==> config.mk <==
export PLATFORM = asap7
export DESIGN_NAME = seg_scan_ctrl_flat
export DESIGN_NICKNAME = d
export VERILOG_FILES = /design/src/rtl/seg_scan_ctrl_if.sv /design/src/rtl/seg_scan_ctrl.sv /design/src/flat_wrapper.sv
export SDC_FILE = /design/constraint.sdc
export NUM_CORES = 1
export LEC_CHECK = 0
export ABC_AREA = 1
export BUFFER_PORTS_ARGS = -buffer_cell BUFx2_ASAP7_75t_R
export CORE_MARGIN = 3
export CORE_UTILIZATION = 40
export CORNER = BC
export DETAILED_ROUTE_END_ITERATION = 6
export PLACE_DENSITY_LB_ADDON = 0.08
export REMOVE_ABC_BUFFERS = 1
export SYNTH_ARGS = -nofsm -noshare
export SYNTH_HDL_FRONTEND = slang
export SYNTH_SLANG_ARGS = --single-unit
==> constraint.sdc <==
# times in ps, capacitances in fF
create_clock -name clk -period 240 [get_ports clk]
set_input_delay 36 -clock clk [delete_from_list [all_inputs] [get_ports clk]]
set_output_delay 36 -clock clk [all_outputs]
set_load 2 [all_outputs]
==> src/rtl/seg_scan_ctrl_if.sv <==
// seg_scan_ctrl_if: bundle between the game FSM (master) and the display
// scanner (slave).
//   enable      scan advance enable
//   digit_data  nibble i = digit i value
//   blank_mask  1 = digit i dark
//   flash_mask  1 = digit i flashes
//   load        capture digit_data / blank_mask / flash_mask
//   segout      segments gfedcba, active-low
//   anode_out   digit select, active-low one-hot
//   frame_tick  one-cycle pulse at each frame start
interface seg_scan_ctrl_if #(
   parameter int NUM_DIGITS = 4
);
   logic                      enable;
   logic [4*NUM_DIGITS-1:0]   digit_data;
   logic [NUM_DIGITS-1:0]     blank_mask;
   logic [NUM_DIGITS-1:0]     flash_mask;
   logic                      load;
   logic [6:0]                segout;
   logic [NUM_DIGITS-1:0]     anode_out;
   logic                      frame_tick;

   modport master (
      output enable, digit_data, blank_mask, flash_mask, load,
      input  segout, anode_out, frame_tick
   );

   modport slave (
      input  enable, digit_data, blank_mask, flash_mask, load,
      output segout, anode_out, frame_tick
   );
endinterface

==> src/rtl/seg_scan_ctrl.sv <==
// seg_scan_ctrl: time-multiplexed hex display scanner. One shared decoder
// is walked across NUM_DIGITS digit slots of PRESCALE clocks each. New
// digit data and masks are staged in pending registers and only become
// active at a frame boundary, so a frame is never shown half old/half new.
//   clk   system clock, rising edge
//   rst   synchronous, active-high reset
//   bus   seg_scan_ctrl_if slave modport (inputs from game FSM, pin outputs)
module seg_scan_ctrl #(
   parameter int NUM_DIGITS = 4,
   parameter int PRESCALE   = 50000,
   parameter int FLASH_DIV  = 8
) (
   input  logic             clk,
   input  logic             rst,
   seg_scan_ctrl_if.slave   bus
);
   localparam int PW = $clog2(PRESCALE);
   localparam int IW = $clog2(NUM_DIGITS);
   localparam int FW = (FLASH_DIV > 1) ? $clog2(FLASH_DIV) : 1;
   localparam int DW = 4 * NUM_DIGITS;

   localparam logic [PW-1:0] PS_LAST  = PW'(PRESCALE - 1);
   localparam logic [IW-1:0] IDX_LAST = IW'(NUM_DIGITS - 1);
   localparam logic [FW-1:0] FC_LAST  = FW'(FLASH_DIV - 1);

   function automatic logic [6:0] hex2seg(input logic [3:0] v);
      logic [6:0] s;
      case (v)
         4'h0: s = 7'h40;   4'h1: s = 7'h79;   4'h2: s = 7'h24;   4'h3: s = 7'h30;
         4'h4: s = 7'h19;   4'h5: s = 7'h12;   4'h6: s = 7'h02;   4'h7: s = 7'h78;
         4'h8: s = 7'h00;   4'h9: s = 7'h10;   4'hA: s = 7'h08;   4'hB: s = 7'h03;
         4'hC: s = 7'h46;   4'hD: s = 7'h21;   4'hE: s = 7'h06;   default: s = 7'h0E;
      endcase
      return s;
   endfunction

   logic [PW-1:0]         prescale_q, prescale_d;
   logic [IW-1:0]         index_q, index_d;
   logic [FW-1:0]         frame_cnt_q, frame_cnt_d;
   logic                  phase_q, phase_d;
   logic [DW-1:0]         pend_data_q, pend_data_d;
   logic [NUM_DIGITS-1:0] pend_blank_q, pend_blank_d;
   logic [NUM_DIGITS-1:0] pend_flash_q, pend_flash_d;
   logic                  pend_valid_q, pend_valid_d;
   logic [DW-1:0]         act_data_q, act_data_d;
   logic [NUM_DIGITS-1:0] act_blank_q, act_blank_d;
   logic [NUM_DIGITS-1:0] act_flash_q, act_flash_d;
   logic [6:0]            seg_q, seg_d;
   logic [NUM_DIGITS-1:0] anode_q, anode_d;
   logic                  tick_q, tick_d;

   logic       slot_end, boundary, cur_blank, cur_flash, dark;
   logic [3:0] cur_nib;

   always_comb begin
      prescale_d   = prescale_q;
      index_d      = index_q;
      frame_cnt_d  = frame_cnt_q;
      phase_d      = phase_q;
      pend_data_d  = pend_data_q;
      pend_blank_d = pend_blank_q;
      pend_flash_d = pend_flash_q;
      pend_valid_d = pend_valid_q;
      act_data_d   = act_data_q;
      act_blank_d  = act_blank_q;
      act_flash_d  = act_flash_q;

      slot_end = bus.enable && (prescale_q == PS_LAST);
      boundary = slot_end && (index_q == IDX_LAST);

      if (slot_end) begin
         prescale_d = '0;
         index_d    = (index_q == IDX_LAST) ? '0 : index_q + IW'(1);
      end else if (bus.enable) begin
         prescale_d = prescale_q + PW'(1);
      end

      if (boundary) begin
         frame_cnt_d = (frame_cnt_q == FC_LAST) ? '0 : frame_cnt_q + FW'(1);
         if (frame_cnt_q == FC_LAST) phase_d = ~phase_q;
         // A load landing on the boundary itself goes straight to the
         // active set; any older staged data is dropped with it.
         if (bus.load) begin
            act_data_d  = bus.digit_data;
            act_blank_d = bus.blank_mask;
            act_flash_d = bus.flash_mask;
         end else if (pend_valid_q) begin
            act_data_d  = pend_data_q;
            act_blank_d = pend_blank_q;
            act_flash_d = pend_flash_q;
         end
         pend_valid_d = 1'b0;
      end else if (bus.load) begin
         pend_data_d  = bus.digit_data;
         pend_blank_d = bus.blank_mask;
         pend_flash_d = bus.flash_mask;
         pend_valid_d = 1'b1;
      end

      tick_d = boundary;

      // Output stage looks at the current (pre-advance) slot, hence the
      // one-cycle lag between an index change and the pins.
      cur_nib   = '0;
      cur_blank = 1'b0;
      cur_flash = 1'b0;
      anode_d   = '1;
      for (int i = 0; i < NUM_DIGITS; i++) begin
         if (index_q == IW'(i)) begin
            cur_nib    = act_data_q[4*i +: 4];
            cur_blank  = act_blank_q[i];
            cur_flash  = act_flash_q[i];
            anode_d[i] = 1'b0;
         end
      end
      dark  = cur_blank | (cur_flash & phase_q);
      seg_d = hex2seg(cur_nib);
      if (dark) begin
         seg_d   = 7'h7F;
         anode_d = '1;
      end
   end

   always_ff @(posedge clk) begin
      if (rst) begin
         prescale_q   <= '0;
         index_q      <= '0;
         frame_cnt_q  <= '0;
         phase_q      <= 1'b0;
         pend_data_q  <= '0;
         pend_blank_q <= '0;
         pend_flash_q <= '0;
         pend_valid_q <= 1'b0;
         act_data_q   <= '0;
         act_blank_q  <= '1;
         act_flash_q  <= '0;
         seg_q        <= 7'h7F;
         anode_q      <= '1;
         tick_q       <= 1'b0;
      end else begin
         prescale_q   <= prescale_d;
         index_q      <= index_d;
         frame_cnt_q  <= frame_cnt_d;
         phase_q      <= phase_d;
         pend_data_q  <= pend_data_d;
         pend_blank_q <= pend_blank_d;
         pend_flash_q <= pend_flash_d;
         pend_valid_q <= pend_valid_d;
         act_data_q   <= act_data_d;
         act_blank_q  <= act_blank_d;
         act_flash_q  <= act_flash_d;
         seg_q        <= seg_d;
         anode_q      <= anode_d;
         tick_q       <= tick_d;
      end
   end

   assign bus.segout     = seg_q;
   assign bus.anode_out  = anode_q;
   assign bus.frame_tick = tick_q;
endmodule

==> src/flat_wrapper.sv <==
// flat-port wrapper written by rule: the top's interface ports become plain ports
module seg_scan_ctrl_flat 
#(
   parameter int NUM_DIGITS = 4,
   parameter int PRESCALE   = 50000,
   parameter int FLASH_DIV  = 8
)
  (clk, rst, bus_enable, bus_digit_data, bus_blank_mask, bus_flash_mask, bus_load, bus_segout, bus_anode_out, bus_frame_tick);
  seg_scan_ctrl_if #(.NUM_DIGITS(NUM_DIGITS)) bus_i ();
  input  logic clk;
  input  logic rst;
  input wire logic [$bits(bus_i.enable)-1:0] bus_enable;
  input wire logic [$bits(bus_i.digit_data)-1:0] bus_digit_data;
  input wire logic [$bits(bus_i.blank_mask)-1:0] bus_blank_mask;
  input wire logic [$bits(bus_i.flash_mask)-1:0] bus_flash_mask;
  input wire logic [$bits(bus_i.load)-1:0] bus_load;
  output wire logic [$bits(bus_i.segout)-1:0] bus_segout;
  output wire logic [$bits(bus_i.anode_out)-1:0] bus_anode_out;
  output wire logic [$bits(bus_i.frame_tick)-1:0] bus_frame_tick;
  assign bus_i.enable = bus_enable;
  assign bus_i.digit_data = bus_digit_data;
  assign bus_i.blank_mask = bus_blank_mask;
  assign bus_i.flash_mask = bus_flash_mask;
  assign bus_i.load = bus_load;
  assign bus_segout = bus_i.segout;
  assign bus_anode_out = bus_i.anode_out;
  assign bus_frame_tick = bus_i.frame_tick;
  seg_scan_ctrl #(.NUM_DIGITS(NUM_DIGITS), .PRESCALE(PRESCALE), .FLASH_DIV(FLASH_DIV)) u_core (.clk(clk), .rst(rst), .bus(bus_i));
endmodule
Word level (Yosys, flattened, before mapping)
Memory sizes are Yosys's and may differ from the RTL's. A register that Yosys moved wholly into a read port is not among the register bits.
Cells that the tools add are included.
{ "totals": {"ff_bits": 76, "rom_bits": 112, "out_inout_bits": 12, "wordCells": 60, "memories": 1} }
{ "classes": {"addsub": 3, "eq_ne": 5, "muxes": 24, "n_bitwise": 4, "n_reduce_logical": 10} }
{ "mem_list": {"columns": ["memory", "depth", "word_bits", "read_ports", "rd_clocked_by_memory_dff", "wr", "line", "source"], "rows": [
  ["(no name shown)", 16, 7, 1, 1, 0, "seg_scan_ctrl.sv:28", "case (v)"]
]} }
{ "ops": {"columns": ["op", "n"], "rows": [
  ["16-bit two-way mux", 2],
  ["4-bit two-way mux", 8],
  ["16-bit by 1-bit adder with 16-bit output (second input constant)", 1],
  ["16-bit == test (second input constant)", 1],
  ["1-bit two-way mux", 12],
  ["2-bit AND reduction", 3],
  ["2-bit OR reduction", 3],
  ["2-bit == test (second input constant)", 2],
  ["3-bit by 1-bit adder with 3-bit output (second input constant)", 1],
  ["3-bit == test (second input constant)", 1],
  ["3-bit two-way mux", 1],
  ["2-bit by 1-bit adder with 2-bit output (second input constant)", 1],
  ["2-bit by 1-bit == test with 1-bit output (second input constant)", 1],
  ["1-bit logical AND", 2],
  ["2-bit logical NOT", 1],
  ["2-bit two-way mux", 1],
  ["1-bit inverter", 2],
  ["2-bit nonzero test", 1],
  ["1-bit bitwise AND", 1],
  ["1-bit bitwise OR", 1]
]} }

Longest topological paths before layout
Gate-level depths: netlist of the first run.
{ "depth": {"depth_word": 8, "mapped_depth": 10} }

Worst setup path after synthesis of the first run
No wires, ideal clock.
{ "synth_timing": {"path_kind": "register -> register", "startpoint": "register u_core.index_q[0]", "endpoint": "register u_core.seg_q[0], in the netlist u_core.bus.segout[0]", "setup_time_ps": 14.9, "arrival_ps": 186.8, "setup_slack_ps": 38.2, "path_stages_with_launch": 10, "path_buffers": 2, "path_cell_list": "DFFHQNx1 > BUFx12f > NOR2x2 > BUFx6f > AND2x4 > AOI21x1 > NAND2x2 > OAI21x1 > NOR2x1 > NAND2x1"} }
{ "synth_via": {"elab_chain_len": 8} }
{ "synth_rtl": {"columns": ["element", "line", "source"], "rows": [
  ["start: declaration", "seg_scan_ctrl.sv:38", "logic [IW-1:0] index_q, index_d;"],
  ["start signal: assignment", "seg_scan_ctrl.sv:142", "index_q <= index_d;"],
  ["2-bit logical NOT", "seg_scan_ctrl.sv:109", "if (index_q == IW'(i)) begin"],
  ["1-bit two-way mux (4 in series)", "seg_scan_ctrl.sv:109", null],
  ["1-bit bitwise AND", "seg_scan_ctrl.sv:116", "dark = cur_blank | (cur_flash & phase_q);"],
  ["1-bit bitwise OR", "seg_scan_ctrl.sv:116", null],
  ["2-bit OR reduction (no source line)", null, null],
  ["end: declaration", "seg_scan_ctrl.sv:48", "logic [6:0] seg_q, seg_d;"]
]} }
Several ways; a longest one is shown, not always the timed one.
A chain may end at the register's enable or synchronous reset.

Final worst setup path of the first run
{ "layout_timing": {"startpoint": "register u_core.prescale_q[10]", "endpoint": "register u_core.pend_data_q[15]"} }
{ "layout_via": {"elab_chain_len": 5} }
{ "layout_rtl": {"columns": ["element", "line", "source"], "rows": [
  ["start: declaration", "seg_scan_ctrl.sv:37", "logic [PW-1:0] prescale_q, prescale_d;"],
  ["start signal: assignment", "seg_scan_ctrl.sv:141", "prescale_q <= prescale_d;"],
  ["16-bit == test", "seg_scan_ctrl.sv:68", "slot_end = bus.enable && (prescale_q == PS_LAST);"],
  ["1-bit logical AND", "seg_scan_ctrl.sv:68", null],
  ["1-bit logical AND", "seg_scan_ctrl.sv:69", "boundary = slot_end && (index_q == IDX_LAST);"],
  ["1-bit inverter (no source line)", null, null],
  ["2-bit AND reduction (no source line)", null, null],
  ["end signal: assignment", "seg_scan_ctrl.sv:145", "pend_data_q <= pend_data_d;"],
  ["end: declaration", "seg_scan_ctrl.sv:41", "logic [DW-1:0] pend_data_q, pend_data_d;"]
]} }
No other way between the ends.

==> reports/results.tsv, run 1 <==
stage	metric	value	unit
timing	Final TNS setup	0	ps
finish	commonest non-fill, non-tap cell in the layout	INVx1	
cts	buffer count from post-CTS setup fixing	0	
floorplan	die height	19.7	µm
cts	CTS Buf Count	9	
timing	Slew HR	64.9	%
synth	Seq/Total Area, Yosys	32.0	%
floorplan	io pins	40	
place	Final GP Congestion	0.524	
routing	DR vias/cell	6.30	
timing	Tmin final	217	ps
timing	Tcrit/Tclk final	90.5	%
synth	syn_area_per_cell	0.125	µm²
routing	number of remaining DRC errors	0	
cts	Reg clk slew, reported paths	21	ps
cts	CTS Sinks	83	
pwr	total power	1.13	mW
finish	Nets	672	
synth	Post-Syn Area	75.5	µm²
timing	Worst Max-Slew Pin Slew	112	ps
cts	CTS resizes	0	
routing	routed wire length per instance	1.83	µm
synth	largest family of logic cells by synthesized area	simple AND/OR/NAND/NOR gates	
place	DP HPWL	1.03	mm
routing	Detail Route Antenna Nets	0	
synth	Adder-Cell Fraction of Synth Area	0.174	%
cts	clk buf depth	2	
worst_setup_path	Startpoint Class	flip-flop	
finish	diodes inserted	0	
cts	post-cts hold buffer count	0	
worst_setup_path	setup slack, reg-to-reg	23	ps
pwr	VDD IR max	4.96	mV
routing	Via Count	4714	
job	Max-Cap Viols	0	
floorplan	core footprint	185	µm²
synth	share of the synthesized area in the top cell type	32.0	%
pwr	Static Leakage	51.2	nW
finish	share of cells above drive strength 1	18.4	%
synth	post-synthesis compound-gate area fraction	25.1	%
finish	Area Overhead vs Synth	10.0	%
timing	Slew Limit Fails	0	
grt	largest net degree at the start of global routing	53	
worst_hold_path	Hold WC Path Type	input port to flip-flop	
grt	first-pass GRT wire length	2.21	mm
floorplan	Die Area	390	µm²
grt	vias in the first global route	4508	
timing	RSZ-0062 raised after global routing	false	
timing	Max Freq	4.60	GHz
cts	Clk Latency, worst-skew pair	49	ps
worst_setup_path	Worst EP required	276	ps
worst_setup_path	critical path fanouts, max	13	
worst_setup_path	crit path kind	flip-flop to flip-flop	
synth	FF+latch count, synth	83	
routing	M4 Wirelength	112	µm
finish	most frequent cells in the layout	88 x INVx1, 83 x DFFHQNx1, 65 x AOI21x1	
synth	simple-gate area share of the yosys netlist	31.8	%
worst_setup_path	most used cell, CP	NOR2x1	
synth	ranking of synthesized cells by area	DFFHQNx1 32%, NAND3x1 11%, AOI21x1 10%	
floorplan	Die Wd	19.7	µm
worst_setup_path	WP data arrival	254	ps
synth	Synth Warn #	1	
cts	CTS root buf	BUFx4	
timing	final hold violation count	0	
synth	Synth area leader	DFFHQNx1	
routing	Pre-antenna DRT Iters	4	
timing	final setup violation count	0	
worst_setup_path	critical path capture point type	flip-flop	
synth	Syn Inst Count	606	
cts	H-tree Lvls	3	
routing	wire length on M2	599	µm
grt	Global Route Usage Sum	4.36	%
worst_setup_path	slowest stage delay, CP	48	ps
routing	drt total wl	1.37	mm
synth	XOR/XNOR Fraction of Synth Area	0.849	%
pwr	P per Cell Area	13600	mW/mm²
routing	M3 wire length	612	µm
worst_setup_path	Critical-path top delay cell	DFFHQNx1	
place	port bufs	39	
floorplan	cell row count	50	
status	status	complete, no violations	
floorplan	Initial Util	40.8	%
cts	CTS tree	built	
synth	distinct cell type count after synthesis	36	
grt	remaining global-route overflow	0	
routing	DRT iter0 DRCs	39	
timing	Fin Clk Skew	3.47	ps
worst_setup_path	crit-path cells	INVx1 > NOR2x1 > NAND2x1 > NOR2x1 > NAND3x2 > BUFx6f > NAND3x1 > AOI21x1	
[final cells by class]
class                   instances  area [µm²]
well taps                     100        2.92
multi-input cells             395        43.9
clock buffers                  15        2.61
fillers                       999         102
repair buffers                 63        5.41
flip-flops and latches         83        24.2
inverters                      92        4.13
[where the power goes]
part           switching (mW)  internal [mW]  leakage, nW
Combinational          0.0718         0.0410         35.9
Clock                   0.189          0.294         2.37
Sequential            0.00691          0.528         13.0
Total                   0.268          0.863         51.2
[synthesized netlist by cell type (all sizes together)]
cell	number
AND2	15
AND3	11
AND4	2
AND5	1
AO21	36
AOI21	65
AOI211	1
AOI22	2
BUF	36
DFFHQN	83
INV	92
MAJ	1
NAND2	65
NAND3	51
NOR2	66
NOR3	4
OA21	6
OAI21	61
OR3	1
OR4	2
OR5	1
XNOR2	1
XOR2	3
[kinds of logic (layout without fill, tap and decap cells)]
family | after synthesis | count (layout)
flip-flops | 83 | 83
buffers and inverters | 128 | 170
AO/OA/AOI/OAI | 171 | 171
AND/OR/NAND/NOR | 219 | 219
XOR/XNOR | 4 | 4
adder cells (fa/ha/maj) | 1 | 1
[through the flow]
step                setup slack, ps  util, %  instance area, µm²  instances  hold slack [ps]
CTS                            20.4     44.9                83.1        748            0.983
finish                         22.8     44.9                83.1        748             3.47
global route                   13.7     44.9                83.1        748            0.705
global placement               22.9     43.5                80.5        733             43.2
floorplan                      -128        -                72.1        570             30.7
detailed placement             22.1     43.5                80.5        733             42.2
[state kept, by name, indices dropped and copies added (netlist names)]
register / flops
u_core.phase_q: 1
u_core.bus.anode_out: 4
u_core.bus.segout: 7
u_core.frame_cnt_q: 3
u_core.pend_blank_q: 4
u_core.prescale_q: 16
u_core.act_flash_q: 4
u_core.index_q: 2
u_core.pend_valid_q: 1
u_core.act_blank_q: 4
u_core.bus.frame_tick: 1
u_core.pend_flash_q: 4
u_core.act_data_q: 16
u_core.pend_data_q: 16
[critical path: cells and delay by family, from the launching register on]
| kind | cells | cell delay, ps |
|---|---|---|
| and+or+nand+nor | 5 | 98 |
| DFF | 1 | 48 |
| buffers and inverters | 2 | 43 |
| AOI/OAI and AO/OA | 1 | 9 |
[path summary, 6_finish.rpt]
path                          from                endpoint  cells past startpoint
max          u_core.prescale_q[10]  u_core.pend_data_q[15]                      8
min              bus_digit_data[0]   u_core.pend_data_q[0]                      3
max reg2reg  u_core.prescale_q[10]  u_core.pend_data_q[15]                      8
min reg2reg  u_core.prescale_q[12]   u_core.prescale_q[12]                      1
[metal layers]
| layer | up-vias | part of all wire (%) | track usage [%] |
|---|---|---|---|
| M1 | 2022 | - | - |
| M2 | 2531 | 44 | 9.83 |
| M3 | 137 | 45 | 7.96 |
| M4 | 24 | 8.2 | 2.16 |
| M5 | 0 | 3.4 | 1.33 |
| M6 | 0 | 0 | 0 |
| M7 | - | 0 | 0 |
Power figures use the tool's default switching activity.
==> run 2: changes to the inputs <==
Settings changed: ABC_AREA 1 to not set, CORE_ASPECT_RATIO set to 1.2.
==> run 2 against run 1 <==
  * Die area is 13% lower
  * Clock-buffer cell count stayed put
  * Synthesized cell count is 23% lower
  * Critical path depth is 2 lower
  * Combinational power is 35% lower
  * Global-route usage is 0.13 points lower
  * Cell count is 19% lower
  * Clock power is 3% lower
  * Fmax is 0.11% higher
  * Hold slack worse by 0.55 ps
  * Sequential share of layout area is 6.0 points higher
  * Critical path type unchanged
  * Critical endpoint is now u_core.act_data_q[0]
  * Largest cell class unchanged
==> reports/results.tsv, run 2 <==
stage	metric	value	unit
status	status	complete, no violations	
floorplan	die height	19.6	µm
worst_hold_path	Hold WC Path Type	input port to flip-flop	
place	DP HPWL	806	µm
synth	Adder-Cell Fraction of Synth Area	0.212	%
grt	remaining global-route overflow	0	
synth	top_reg_cell synth	DFFHQNx1	
routing	drt total wl	1.18	mm
worst_setup_path	WP data arrival	257	ps
timing	Tmin final	217	ps
synth	Seq/Total Area, Yosys	39.2	%
finish	filler-free cell count of the finished design	604	
floorplan	io pins	40	
pwr	VDD IR max	8.36	mV
synth	most frequent cell after synthesis	DFFHQNx1	
timing	Final TNS setup	0	ps
synth	Synth area leader	DFFHQNx1	
routing	M4 Wirelength	93	µm
cts	CTS Buf Count	9	
finish	Largest regs	u_core.act_data_q x16, u_core.pend_data_q x16, u_core.prescale_q x16	
floorplan	Die Area	340	µm²
timing	final hold violation count	0	
cts	post-cts hold buffer count	0	
finish	most frequent cells in the layout	83 x DFFHQNx1, 55 x OA211x2, 47 x INVx1	
finish	Area Overhead vs Synth	11.7	%
cts	clk buf depth	2	
place	Final GP Congestion	0.525	
routing	M3 wire length	525	µm
timing	RSZ-0062 raised after global routing	false	
timing	Max Freq	4.61	GHz
cts	Clk Latency, worst-skew pair	48	ps
synth	Syn Inst Count	468	
routing	Detail Route Antenna Nets	0	
cts	CTS root buf	BUFx4	
timing	Tcrit/Tclk final	90.4	%
worst_setup_path	slowest stage delay, CP	42	ps
timing	Fin Clk Skew	3.12	ps
timing	Slew HR	63.9	%
synth	XOR/XNOR Fraction of Synth Area	2.34	%
timing	Worst Max-Slew Pin Slew	116	ps
finish	diodes inserted	0	
grt	largest net degree at the start of global routing	52	
cts	CTS Sinks	83	
pwr	Static Leakage	45.2	nW
synth	simple-gate area share of the yosys netlist	22.7	%
synth	ranking of synthesized cells by area	DFFHQNx1 39%, OA211x2 10%, NAND2x1 6.1%	
synth	Synth Warn #	1	
routing	Pre-antenna DRT Iters	4	
place	placed cell count	589	
grt	first-pass GRT wire length	1.88	mm
routing	number of remaining DRC errors	0	
cts	CTS resizes	0	
job	Max-Cap Viols	0	
pwr	P per Cell Area	15700	mW/mm²
synth	largest family of logic cells by synthesized area	compound AO/OA/AOI/OAI gates	
synth	Commonest cells post-synth	83 x DFFHQNx1, 55 x OA211x2, 47 x INVx1	
finish	commonest non-fill, non-tap cell in the layout	DFFHQNx1	
worst_setup_path	critical path capture point type	flip-flop	
worst_setup_path	Startpoint Class	flip-flop	
place	port bufs	39	
cts	CTS tree	built	
grt	Global Route Usage Sum	4.23	%
place	placed cell area	66.4	µm²
floorplan	Initial Util	41.4	%
worst_setup_path	crit-path cells	AND4x1 > AND3x1 > AND5x1 > BUFx6f > OA211x2 > OA21x2	
synth	post-synthesis compound-gate area fraction	27.9	%
grt	vias in the first global route	3776	
place	pre-CTS setup slack	22.2	ps
timing	PnR worst setup slack	23.0	ps
timing	final setup violation count	0	
routing	DR vias/cell	6.71	
cts	Reg clk slew, reported paths	19	ps
synth	Post-synth ARST share	0	%
finish	Nets	530	
worst_setup_path	crit path kind	flip-flop to flip-flop	
synth	Post-Syn Area	61.8	µm²
finish	share of cells above drive strength 1	40.5	%
worst_setup_path	CP top delay family	simple AND/OR/NAND/NOR gates	
synth	distinct cell type count after synthesis	35	
worst_setup_path	critical path fanouts, max	32	
worst_setup_path	Worst EP required	280	ps
synth	FF+latch count, synth	83	
floorplan	core footprint	149	µm²
routing	Via Count	4051	
routing	Max Used Layer	M5	
timing	hold_ws	2.92	ps
routing	DRT iter0 DRCs	77	
worst_setup_path	Critical-path top delay cell	DFFHQNx1	
timing	Slew Limit Fails	0	
floorplan	cell row count	49	
worst_setup_path	CP Buf/Inv Count	1	
routing	routed wire length per instance	1.95	µm
routing	wire length on M2	507	µm
synth	share of the synthesized area in the top cell type	39.2	%
cts	H-tree Lvls	3	
finish	final instance area	69.0	µm²
cts	buffer count from post-CTS setup fixing	0	
floorplan	Die Wd	17.3	µm
synth	syn_area_per_cell	0.132	µm²
## run 2: power breakdown
part / switching (mW) / leakage, nW / internal [mW]
clock network: 0.185 / 2.32 / 0.285
registers: 0.00934 / 12.9 / 0.530
logic: 0.0364 / 30.0 / 0.0372
total: 0.230 / 45.2 / 0.853
## run 2: cell type report
cell class	count	area (µm²)
fill	772	80.3
multi-input combinational	305	32.8
sequential	83	24.2
timing repair buffer	56	4.51
tap	98	2.86
clock buffer	15	2.58
inverter	47	2.06
## run 2: path summary, 6_finish.rpt
path                                            start              endpoint  slack [ps]  cells past startpoint
worst min register to register    u_core.pend_valid_q   u_core.pend_valid_q          46                      2
worst min-delay path                              rst        u_core.phase_q           3                      2
worst max-delay path            u_core.prescale_q[11]  u_core.act_data_q[0]          23                      6
worst max register to register  u_core.prescale_q[11]  u_core.act_data_q[0]          23                      6
## run 2: worst reg2reg max path, delay by kind of cell (launching register included)
family,cells,stage delay [ps]
compound gates,2,61
buf+inv,1,21
simple gates,3,86
flops,1,42
## run 2: logic make-up (layout without fill, tap and decap cells)
| kind of cell | count (synthesis) | count (layout) |
|---|---|---|
| AO/OA/AOI/OAI | 142 | 142 |
| flip-flops | 83 | 83 |
| buffers and inverters | 80 | 118 |
| XOR/XNOR | 9 | 9 |
| adder cells (fa/ha/maj) | 1 | 1 |
| AND/OR/NAND/NOR | 153 | 153 |
## run 2: metal layers
layer  global-route usage, %  vias to the layer above
M4                      1.75                       33
M6                         0                        0
M7                         0                        -
M2                      9.64                     2170
M3                      7.47                      157
M5                      1.84                        0
M1                         -                     1691
## run 2: stage by stage
stage	utilization (%)	total power, mW
6_report	46.2	1.08
5_1_grt	46.2	1.11
4_1_cts	46.2	1.09
3_5_place_dp	44.5	0.633
3_3_place_gp	44.5	0.633
2_1_floorplan	-	0.612
==> run 3: changes to the inputs <==
==> constraint.sdc (replaced) <==
# times in ps, capacitances in fF
create_clock -name clk -period 240 [get_ports clk]
set_input_delay 12 -clock clk [delete_from_list [all_inputs] [get_ports clk]]
set_output_delay 12 -clock clk [all_outputs]
set_load 2 [all_outputs]
==> run 3 against run 2 <==
  * Highest routed layer unchanged
  * Clock skew grew 0.13 ps
  * Largest power group unchanged
  * Sequential share of layout area is 1.7 points lower
  * Core utilization rose by 2.3 points
  * Critical path type unchanged
  * Final area is 4.9% higher
  * Worst setup slack got worse by 5.2 ps
  * Non-clock buffer count increased by 51
  * Register-to-register slack lost 5 ps
  * Sequential power is essentially flat
  * Clock-buffer cell count unchanged
  * First-iteration DRC count up 13%
  * Hold slack better by 1.0 ps
==> reports/results.tsv, run 3 (same netlist as run 2, synthesis figures left out) <==
stage	metric	value	unit
status	status	complete, no violations	
timing	Fin Clk Skew	3.25	ps
worst_setup_path	critical path capture point type	flip-flop	
place	port bufs	39	
finish	Area Overhead vs Synth	17.2	%
cts	CTS Buf Count	9	
grt	remaining global-route overflow	0	
floorplan	io pins	40	
grt	largest net degree at the start of global routing	49	
worst_setup_path	crit path kind	flip-flop to flip-flop	
timing	Tmin final	222	ps
floorplan	core footprint	149	µm²
finish	diodes inserted	0	
pwr	P per Cell Area	14500	mW/mm²
floorplan	Die Wd	17.3	µm
job	Max-Cap Viols	0	
worst_hold_path	Hold WC Path Type	input port to flip-flop	
finish	most frequent cells in the layout	92 x BUFx2, 83 x DFFHQNx1, 55 x OA211x2	
routing	number of remaining DRC errors	0	
floorplan	cell row count	49	
pwr	VDD IR max	6.94	mV
timing	Final TNS setup	0	ps
timing	Slew Limit Fails	0	
routing	drt total wl	1.19	mm
floorplan	Initial Util	41.4	%
grt	Global Route Usage Sum	4.32	%
place	Final GP Congestion	0.510	
floorplan	die height	19.6	µm
timing	Worst Max-Slew Pin Slew	113	ps
routing	Detail Route Antenna Nets	0	
worst_setup_path	setup slack, reg-to-reg	18	ps
timing	Slew HR	64.6	%
timing	Max Freq	4.50	GHz
cts	CTS tree	built	
worst_setup_path	critical path fanouts, max	30	
pwr	Static Leakage	46.9	nW
timing	Tcrit/Tclk final	92.6	%
cts	Clk Latency, worst-skew pair	49	ps
worst_setup_path	Startpoint Class	flip-flop	
timing	PnR worst setup slack	17.9	ps
cts	H-tree Lvls	3	
cts	clk buf depth	2	
finish	share of cells above drive strength 1	46.1	%
finish	Final Util	48.5	%
grt	first-pass GRT wire length	1.93	mm
worst_setup_path	Worst EP required	281	ps
routing	routed wire length per instance	1.81	µm
floorplan	Die Area	340	µm²
worst_setup_path	WP data arrival	263	ps
routing	Pre-antenna DRT Iters	4	
routing	DRT iter0 DRCs	87	
cts	Reg clk slew, reported paths	19	ps
finish	commonest non-fill, non-tap cell in the layout	BUFx2	
finish	Nets	581	
routing	DR vias/cell	6.38	
place	pre-CTS setup slack	16.1	ps
cts	CTS Sinks	83	
finish	Largest regs	u_core.act_data_q x16, u_core.pend_data_q x16, u_core.prescale_q x16	
cts	CTS root buf	BUFx4	
timing	final setup violation count	0	
timing	RSZ-0062 raised after global routing	false	
routing	Via Count	4187	
timing	final hold violation count	0	
place	DP HPWL	807	µm
grt	vias in the first global route	4041	
==> run 3: changes by cell type in the layout (fill, tap and decap cells not counted), sizes merged <==
cell | previous run | this run
INV | 47 | 48
BUF | 71 | 122
==> run 3: worst paths after layout <==
check	from	end	depth (start not counted)
min reg2reg	u_core.pend_valid_q	u_core.pend_valid_q	2
max	u_core.prescale_q[2]	u_core.frame_cnt_q[0]	6
max reg2reg	u_core.prescale_q[2]	u_core.frame_cnt_q[0]	6
min	bus_load	u_core.pend_valid_q	5
==> run 3: area by class of cell <==
class	instances	area, µm²
Clock buffer	15	2.17
Clock inverter	1	0.0729
Fill cell	779	76.9
Inverter	47	2.06
Multi-Input combinational cell	305	32.8
Sequential cell	83	24.2
Tap cell	98	2.86
Timing Repair Buffer	107	8.25
==> run 3: through the flow <==
step,power [mW],area [µm²],cells,hold slack (ps)
floorplan,0.612,59.0,435,6.73
global placement,0.633,66.3,587,30.8
detailed placement,0.634,66.3,587,31.1
CTS,1.06,72.4,656,2.21
global route,1.08,72.4,656,2.96
finish,1.05,72.4,656,3.96
==> run 3: worst max-delay path, cell delays in order, from the launching register on <==
cell      delay, ps
DFFHQNx1         46
OR2x2            23
OR4x1            35
OR4x2            40
BUFx6f           24
XOR2x2           30
AND2x2           14
==> run 3: where the power goes <==
| part | internal (mW) | switching (mW) | leakage [nW] |
|---|---|---|---|
| clock | 0.233 | 0.183 | 1.91 |
| sequential | 0.531 | 0.00937 | 12.9 |
| combinational | 0.0516 | 0.0409 | 32.0 |
==> run 3: metal layers <==
metal | wire (µm) | track usage, % | up-vias
M1 | - | - | 1794
M2 | 519 | 9.60 | 2244
M3 | 539 | 7.84 | 124
M4 | 80 | 1.62 | 25
M5 | 49 | 2.06 | 0
M6 | 0 | 0 | 0
M7 | 0 | 0 | -
==> run 3: repair_timing <==
action / in CTS / in global routing
gates resized for setup: 0 / 0
hold buffers: 53 / 0
setup buffers: 0 / 0
endpoints found under the hold margin: 53 / 0
